**src/rtl/dac_pkg.sv**
```systemverilog
// Shared types and constants for the PDM DAC output stage.
package dac_pkg;

  typedef enum logic [1:0] {
    IDLE      = 2'd0,
    RAMP_UP   = 2'd1,
    RUN       = 2'd2,
    RAMP_DOWN = 2'd3
  } dac_state_t;

  localparam int unsigned SAMPLE_W = 16;
  localparam int unsigned GAIN_W   = 9;
  localparam int          FB_POS   = 32767;
  localparam int          FB_NEG   = -32768;
  localparam int unsigned GAIN_MAX = 256;

endpackage

```
**src/rtl/sd_mod2_core.sv**
```systemverilog
// Second-order delta-sigma modulator: two saturating integrators and a 1-bit quantiser.
module sd_mod2_core
  import dac_pkg::*;
#(
  parameter int unsigned INT_W = 24
) (
  input  logic                       clk,
  input  logic                       rst_n,
  input  logic                       clear,
  input  logic signed [SAMPLE_W-1:0] x,
  output logic                       bit_out
);

  // Two guard bits so the unclamped sums can never wrap before saturation.
  localparam int unsigned SUM_W = INT_W + 2;
  localparam logic signed [SUM_W-1:0] SAT_HI = SUM_W'((2 ** (INT_W - 2)) - 1);
  localparam logic signed [SUM_W-1:0] SAT_LO = SUM_W'(-(2 ** (INT_W - 2)));

  logic signed [INT_W-1:0] i1;
  logic signed [INT_W-1:0] i2;
  logic signed [INT_W-1:0] i1_n;
  logic signed [INT_W-1:0] i2_n;
  logic signed [SUM_W-1:0] fb;
  logic signed [SUM_W-1:0] sum1;
  logic signed [SUM_W-1:0] sum2;

  function automatic logic signed [INT_W-1:0] sat(input logic signed [SUM_W-1:0] v);
    if (v > SAT_HI) begin
      return INT_W'(SAT_HI);
    end else if (v < SAT_LO) begin
      return INT_W'(SAT_LO);
    end else begin
      return INT_W'(v);
    end
  endfunction

  // Loop arithmetic: feedback from the current output bit into both integrators.
  always_comb begin
    fb   = bit_out ? SUM_W'(FB_POS) : SUM_W'(FB_NEG);
    sum1 = SUM_W'(i1) + SUM_W'(x) - fb;
    i1_n = sat(sum1);
    sum2 = SUM_W'(i2) + SUM_W'(i1_n) - fb;
    i2_n = sat(sum2);
  end

  // Integrator and quantiser registers; while cleared emit a 50% zero-level pattern.
  always_ff @(posedge clk or negedge rst_n) begin
    if (!rst_n) begin
      i1      <= '0;
      i2      <= '0;
      bit_out <= 1'b0;
    end else if (clear) begin
      i1      <= '0;
      i2      <= '0;
      bit_out <= ~bit_out;
    end else begin
      i1      <= i1_n;
      i2      <= i2_n;
      bit_out <= ~i2_n[INT_W-1];
    end
  end

endmodule

```
**src/rtl/pdm_dac_driver.sv**
```systemverilog
// Final audio stage: re-samples the upsampler output, applies a soft mute ramp,
// and drives a second-order delta-sigma bitstream.
module pdm_dac_driver
  import dac_pkg::*;
#(
  parameter int unsigned UPDATE_PERIOD = 142,
  parameter int unsigned RAMP_DIV      = 16,
  parameter int unsigned INT_W         = 24
) (
  input  logic                       clk,
  input  logic                       rst_n,
  input  logic                       enable,
  input  logic signed [SAMPLE_W-1:0] sample_in,
  output logic                       pdm_out,
  output logic                       update_strobe,
  output logic                       active,
  output logic                       idle
);

  localparam int unsigned CNT_W  = (UPDATE_PERIOD > 1) ? $clog2(UPDATE_PERIOD) : 1;
  localparam int unsigned RC_W   = (RAMP_DIV > 1) ? $clog2(RAMP_DIV) : 1;
  localparam int unsigned PROD_W = SAMPLE_W + GAIN_W;

  localparam logic [CNT_W-1:0]  CNT_LAST = CNT_W'(UPDATE_PERIOD - 1);
  localparam logic [RC_W-1:0]   RC_LAST  = RC_W'(RAMP_DIV - 1);
  localparam logic [GAIN_W-1:0] GAIN_TOP = GAIN_W'(GAIN_MAX);

  dac_state_t                 state;
  dac_state_t                 state_n;
  logic [GAIN_W-1:0]          gain;
  logic [GAIN_W-1:0]          gain_n;
  logic [RC_W-1:0]            ramp_cnt;
  logic [RC_W-1:0]            ramp_cnt_n;
  logic [CNT_W-1:0]           upd_cnt;
  logic signed [SAMPLE_W-1:0] x_reg;
  logic signed [PROD_W-1:0]   prod_c;
  logic                       ramp_tick;

  // Free-running re-sample counter; strobe follows the terminal count by one cycle.
  always_ff @(posedge clk or negedge rst_n) begin
    if (!rst_n) begin
      upd_cnt       <= '0;
      update_strobe <= 1'b0;
    end else begin
      upd_cnt       <= (upd_cnt == CNT_LAST) ? '0 : upd_cnt + 1'b1;
      update_strobe <= (upd_cnt == CNT_LAST);
    end
  end

  // Signed sample times unsigned gain; gain of 256 is unity after the shift.
  always_comb begin
    prod_c = PROD_W'(sample_in) * PROD_W'($signed({1'b0, gain}));
  end

  // Capture the scaled sample on each strobe, using the gain in force before any step.
  always_ff @(posedge clk or negedge rst_n) begin
    if (!rst_n) begin
      x_reg <= '0;
    end else if (update_strobe) begin
      x_reg <= SAMPLE_W'(prod_c >>> 8);
    end
  end

  // Gain ramp state machine: enable reacts every cycle, gain steps only on strobes.
  always_comb begin
    state_n    = state;
    gain_n     = gain;
    ramp_cnt_n = ramp_cnt;
    ramp_tick  = update_strobe && (ramp_cnt == RC_LAST);
    case (state)
      IDLE: begin
        gain_n     = '0;
        ramp_cnt_n = '0;
        if (enable) state_n = RAMP_UP;
      end
      RAMP_UP: begin
        if (!enable) begin
          state_n    = RAMP_DOWN;
          ramp_cnt_n = '0;
        end else if (gain == GAIN_TOP) begin
          state_n = RUN;
        end else if (update_strobe) begin
          if (ramp_tick) begin
            ramp_cnt_n = '0;
            gain_n     = gain + 1'b1;
            if (gain_n == GAIN_TOP) state_n = RUN;
          end else begin
            ramp_cnt_n = ramp_cnt + 1'b1;
          end
        end
      end
      RUN: begin
        gain_n     = GAIN_TOP;
        ramp_cnt_n = '0;
        if (!enable) state_n = RAMP_DOWN;
      end
      RAMP_DOWN: begin
        if (enable) begin
          state_n    = RAMP_UP;
          ramp_cnt_n = '0;
        end else if (gain == '0) begin
          state_n = IDLE;
        end else if (update_strobe) begin
          if (ramp_tick) begin
            ramp_cnt_n = '0;
            gain_n     = gain - 1'b1;
            if (gain_n == '0) state_n = IDLE;
          end else begin
            ramp_cnt_n = ramp_cnt + 1'b1;
          end
        end
      end
      default: begin
        state_n    = IDLE;
        gain_n     = '0;
        ramp_cnt_n = '0;
      end
    endcase
  end

  // State, gain and status flags; flags follow the next state so they align with it.
  always_ff @(posedge clk or negedge rst_n) begin
    if (!rst_n) begin
      state    <= IDLE;
      gain     <= '0;
      ramp_cnt <= '0;
      active   <= 1'b0;
      idle     <= 1'b1;
    end else begin
      state    <= state_n;
      gain     <= gain_n;
      ramp_cnt <= ramp_cnt_n;
      active   <= (state_n == RUN);
      idle     <= (state_n == IDLE);
    end
  end

  sd_mod2_core #(
    .INT_W(INT_W)
  ) u_core (
    .clk    (clk),
    .rst_n  (rst_n),
    .clear  (state == IDLE),
    .x      (x_reg),
    .bit_out(pdm_out)
  );

endmodule

```
**config.mk**
```make
export PLATFORM = ihp-sg13g2
export DESIGN_NAME = pdm_dac_driver
export DESIGN_NICKNAME = d
export VERILOG_FILES = /design/src/rtl/dac_pkg.sv /design/src/rtl/sd_mod2_core.sv /design/src/rtl/pdm_dac_driver.sv
export SDC_FILE = /design/constraint.sdc
export NUM_CORES = 1
export LEC_CHECK = 0
export BUFFER_PORTS_ARGS = -buffer_cell sg13g2_buf_2
export CORE_UTILIZATION = 61
export CTS_BUF_LIST = sg13g2_buf_4
export CTS_CLUSTER_DIAMETER = 200
export DETAILED_ROUTE_END_ITERATION = 10
export PLACE_DENSITY = 0.81
export SLEW_MARGIN = 20
export SYNTH_ARGS = -nofsm -noshare
export SYNTH_HDL_FRONTEND = slang
export SYNTH_SLANG_ARGS = --single-unit
```
**constraint.sdc**
```tcl
create_clock -name clk -period 4.86 [get_ports clk]
set_clock_uncertainty 0.15 [all_clocks]
set_input_delay 0.972 -clock clk [delete_from_list [all_inputs] [get_ports clk]]
set_output_delay 0.972 -clock clk [all_outputs]
set_load 0.02 [all_outputs]
```
==> results of run 1 <==
-- layout by cell type (no fill, tap or decap), types with 11 or more instances in the layout --
master    instances
nand2_2          15
buf_1           608
nor2b_1          37
nor4_2           12
nand3_1          63
mux2_1           14
nor3_1           45
nor3_2           16
nand4_1          21
nand2_1         264
a22oi_1          42
inv_1            85
a221oi_1         29
and3_1           11
or4_1            11
xor2_1           76
buf_4            22
nor2_1          218
buf_2            66
and2_1           77
nand3b_1         15
a21oi_2          21
o21ai_1         222
nand2b_1         56
or2_1            64
dfrbpq_1         81
or3_1            12
xnor2_1         292
a21oi_1         126
a21o_1           65
buf_8            12
-- kinds of logic (layout without fill, tap and decap cells) --
group / count (synthesis) / in the layout / share of synthesized area
compound gates: 509 / 509 / 0.196
flops: 89 / 89 / 0.166
mux: 18 / 18 / 0.0126
simple gates: 966 / 966 / 0.316
buf+inv: 323 / 795 / 0.106
xor+xnor: 368 / 368 / 0.203
-- power breakdown --
part	internal (mW)	switching (mW)
Sequential	1.28	0.130
Combinational	2.69	3.37
Clock	0.132	0.177
Total	4.11	3.68
-- per-layer routing --
layer   share of wire  global-route usage  vias up  wire length, um
Metal3           0.40               0.191     1220            24700
Metal5         0.0026                   0        -              162
Metal1              -                   -     8489                -
Metal4           0.11              0.0102       18             6710
Metal2           0.49               0.346     7868            30400
-- worst max-delay path by stage --
stage | start | end | slack [ns] | depth (start not counted)
finish | x_reg[1] | u_core.i2[19] | -0.88 | 39
CTS | x_reg[1] | u_core.i2[17] | -0.30 | 36
global placement | x_reg[6] | u_core.i2[1] | -0.32 | 37
detailed placement | u_core.i1[2] | u_core.i2[6] | -0.53 | 36
floorplan | u_core.i1[2] | u_core.i2[15] | -0.21 | 47
global route | x_reg[1] | u_core.i2[21] | -1.18 | 42
-- timing repair --
item                                    CTS  global route
endpoints found under the setup margin   25            30
setup buffers                           127            49
gates resized for setup                  53            43
pin swaps                                69           102
-- area by class of cell --
type | count | area, um2 | share of cell area
Inverter | 78 | 425 | 0.0142
Timing Repair Buffer | 693 | 5460 | 0.182
Multi-Input combinational cell | 1861 | 19400 | 0.648
Clock buffer | 17 | 247 | 0.00824
Sequential cell | 89 | 4370 | 0.146
Clock inverter | 7 | 38.1 | 0.00127
-- through the flow --
step                      setup WS [ns]  std cells  instance area (um2)
after CTS                        -0.302       2711                29400
after global routing              -1.18       2745                29900
after global placement           -0.319       2566                28000
after floorplan                  -0.210       2273                26400
final                            -0.881       2745                29900
after detailed placement         -0.528       2566                28000
==> results.yml, run 1 <==
die:
  start_util: 0.622
  io_pins: 23
  die_h_um: 243
  core-area_um2: 42200
  dieWidth_um: 243
  nWellTaps: 0
  die-area_um2: 58800
  rows: 54
final_layout:
  drive_gt1_frac: 0.0721
  nFillCells: 2054
  antenna_cells: 0
  nets: 2759
  syn_to_final_growth_pct: 14.0
  post-route-util: 0.709
sta:
  tightest_slew_ns: 0.427
  rsz0062_at_grt: "true"
  finalSetupViolCount: 26
  fmax_mhz: 174
  whs_ns: 0.148
  relSlewSlack: 0.830
  period_needed_ns: 5.74
  drv_fanout: 1
  final_hold_viol_count: 0
  period_share: 1.18
  finalWorstSetupSlack_ns: -0.881
  finalSetupTns_ns: -20.42
  drv_slew: 0
run_status:
  status: "complete, but fails checks"
  failed_checks: "max-fanout violations, negative setup slack"
clock_network:
  clkLatencyLatePin_ns: 0.31
  path_clk_slew_ns: 0.05
  htreeDepth: 4
  cts_root_buf: "buf_4"
  cts_hold_buf: 0
  cts_made_buffers: 17
  cts_sinks: 89
  clk_path_buf_depth: 2
  cts_tree: "done"
synth:
  ys_types: 38
  synth_fp_nets: 2292
  yosys_warnings: 1
  ys_top_cells_by_count: "xnor2_1 (292), nand2_1 (277), o21ai_1 (222)"
  synth_area_leaders: "dfrbpq_1 (17%), xnor2_1 (16%), o21ai_1 (7.7%), nand2_1 (7.7%), nor2_1 (6.1%)"
  synthFlopType: "dfrbpq_1"
  netlist_area_um2: 26300
  seq_area_frac_synth: 0.166
  yosys.area.top_type: "dfrbpq_1"
  synth_top_area_share: 0.166
  synth-seq-cells: 89
  syn_inst: 2273
  yosysMostFrequentCell: "xnor2_1"
  syn_avg_cell_area_um2: 11.6
setup_path:
  cp_top_family: "compound AO/OA/AOI/OAI gates"
  required_ns: 4.90
  slowest_delay_ns: 0.25
  r2r_start: "x_reg[1]"
  endpoint_kind: "register"
  crit_path_top_delay_cell: "or4_1"
  critPathKind: "reg2reg"
  reg2reg_depth: 39
  cp_num_buf_inv: 9
  path_common_cell: "o21ai_1"
  arrival_ns: 5.78
  start_kind: "register"
  rrSetupSlack_ns: -0.88
  rr_endpoint: "u_core.i2[19]"
  cp_max_fo: 5
global_routing:
  grt_pass1_wl_um: 95800
  grt_max_degree: 17
  antenna_found_initial: 0
  grt_usage: 0.132
  grt_overflow: 0
  grt_pass1_vias: 15655
route:
  drcViolationCount: 0
  wl_per_cell_um: 22.5
  wl_um: 61900
  viasPerCell: 6.41
  drtIter0Drc: 1591
  num_vias: 17595
  ant_nets: 0
  drtPass1Iterations: 5
place:
  gp_congestion: 0.494
  dp_hpwl_um: 45700
  io_buffers: 22
min_path:
  hold-path-cell-count: 1
  hp-class: "reg2reg"
  holdCritStartpoint: "upd_cnt[6]"
  hold_end: "upd_cnt[6]"
run:
  drv_cap: 0
pwr:
  power.density_nw_per_um2: 260
  total_power_mw: 7.79
  ir_drop_v: 0.0136
  cellLeakagePower_nw: 951
Power figures use the tool's default switching activity.
==> inputs of run 2 (changes only) <==
HOLD_SLACK_MARGIN = 0.15   (was unset)
SKIP_LAST_GASP = 1   (was unset)
==> run 2 against run 1 <==
Against the previous run:
- the flow still finishes with violations (max-fanout violations, negative setup slack)
- first-iteration DRC count grew 2.5%
- register-to-register slack is essentially flat
- sequential share of layout area is essentially flat
- combinational power shrank 0.7%
- global-route usage grew 0.11 points
- sequential cell count is the same
- sequential power is essentially flat
- critical path depth grew 1
- via count shrank 0.36%
- cell area shrank 0.16%
- worst hold slack gained 0.00078 ns
- highest routed layer unchanged
==> results.yml, run 2 (synthesized netlist as in run 1, its figures left out) <==
die:
  start_util: 0.622
  dieWidth_um: 243
  nWellTaps: 0
  core-area_um2: 42200
  io_pins: 23
  rows: 54
  die-area_um2: 58800
  die_h_um: 243
sta:
  drv_slew: 0
  final_hold_viol_count: 0
  finalSetupTns_ns: -20.58
  period_needed_ns: 5.75
  relSlewSlack: 0.822
  period_share: 1.18
  drv_fanout: 1
  finalSetupViolCount: 26
  fmax_mhz: 174
  rsz0062_at_grt: "true"
  finalWorstSetupSlack_ns: -0.894
  tightest_slew_ns: 0.447
final_layout:
  drive_gt1_frac: 0.0737
  post-route-util: 0.708
  final_cell_mix: "buf_1 (601), xnor2_1 (292), nand2_1 (266), o21ai_1 (222), nor2_1 (217)"
  nFillCells: 2055
  post-route-cell-area_um2: 29900
  nets: 2756
  syn_to_final_growth_pct: 13.8
  antenna_cells: 0
  layout_commonest_cell: "buf_1"
run_status:
  failed_checks: "max-fanout violations, negative setup slack"
  status: "complete, but fails checks"
setup_path:
  crit_path_top_delay_cell: "or4_1"
  slowest_delay_ns: 0.27
  cp_top_family: "compound AO/OA/AOI/OAI gates"
  endpoint_kind: "register"
  cp_num_buf_inv: 11
  start_kind: "register"
  arrival_ns: 5.78
  cp_max_fo: 6
  required_ns: 4.89
  critPathKind: "reg2reg"
  path_common_cell: "buf_1"
global_routing:
  antenna_found_initial: 0
  grt_pass1_vias: 15767
  grt_pass1_wl_um: 96600
  grt_max_degree: 17
  grt_usage: 0.134
  grt_overflow: 0
route:
  ant_nets: 0
  drcViolationCount: 0
  num_vias: 17531
  wl_per_cell_um: 22.5
  wl_um: 61800
  viasPerCell: 6.39
  drtIter0Drc: 1630
  drtPass1Iterations: 5
  wl_metal4_um: 6990
  wl_metal3_um: 24400
  wl_metal2_um: 30200
clock_network:
  cts_root_buf: "buf_4"
  path_clk_slew_ns: 0.05
  cts_tree: "done"
  clkLatencyLatePin_ns: 0.30
  clk_path_buf_depth: 2
  cts_made_buffers: 17
  cts_sinks: 89
  htreeDepth: 4
place:
  dp_hpwl_um: 45700
  io_buffers: 22
  gp_congestion: 0.494
  post_dp_cell_area_um2: 28000
min_path:
  hp-class: "reg2reg"
run:
  drv_cap: 0
pwr:
  power.density_nw_per_um2: 259
  cellLeakagePower_nw: 953
  ir_drop_v: 0.0114
==> run 2: cell types whose count changed in the layout (fill, tap and decap cells not counted), sizes merged <==
cell	before	now
buf	710	707
==> run 2: timing repair <==
item / 4_1_cts / 5_1_grt
hold buffers: 0 / 0
hold endpoints to repair: 0 / 0
endpoints found under the setup margin: 25 / 30
setup buffers: 127 / 48
resized for setup: 51 / 45
pin swaps: 67 / 103
==> run 2: report_power, final <==
| group | total, mW | internal [mW] | switching, mW |
|---|---|---|---|
| logic | 6.03 | 2.67 | 3.36 |
| clock network | 0.308 | 0.132 | 0.175 |
| registers | 1.41 | 1.28 | 0.129 |
==> run 2: area by class of cell <==
| type | count | area (um2) | area share |
|---|---|---|---|
| timing repair buffer | 690 | 5410 | 0.181 |
| multi-input combinational | 1861 | 19400 | 0.649 |
| clock inverter | 7 | 38.1 | 0.00127 |
| sequential | 89 | 4370 | 0.146 |
| clock buffer | 17 | 247 | 0.00825 |
| inverter | 78 | 425 | 0.0142 |
==> run 2: worst paths after layout <==
kind,to,slack [ns],depth (start not counted),start
setup / recovery,u_core.i2[16],-0.89,40,x_reg[1]
max in group asynchronous,x_reg[2],2.88,5,rst_n
hold reg to reg,upd_cnt[6],0.15,1,upd_cnt[6]
hold / removal,upd_cnt[6],0.15,1,upd_cnt[6]
min in group asynchronous,u_core.i1[18],0.70,1,rst_n
setup reg to reg,u_core.i2[16],-0.89,40,x_reg[1]
==> run 2: stage by stage <==
step                hold WS (ns)  total power [mW]  setup WS, ns  std cells
global route               0.172              8.29         -1.14       2742
CTS                        0.152              7.27        -0.307       2711
global placement           0.133              6.40        -0.319       2566
floorplan                  0.121              5.33        -0.210       2273
detailed placement         0.137              6.58        -0.528       2566
finish                     0.149              7.75        -0.894       2742
==> run 2: layer usage <==
layer   global-route usage  vias up  share of wire
Metal2               0.348     7791           0.49
Metal4              0.0128       30           0.11
Metal1                   -     8480              -
Metal5                   0        -         0.0038
Metal3               0.191     1230           0.39
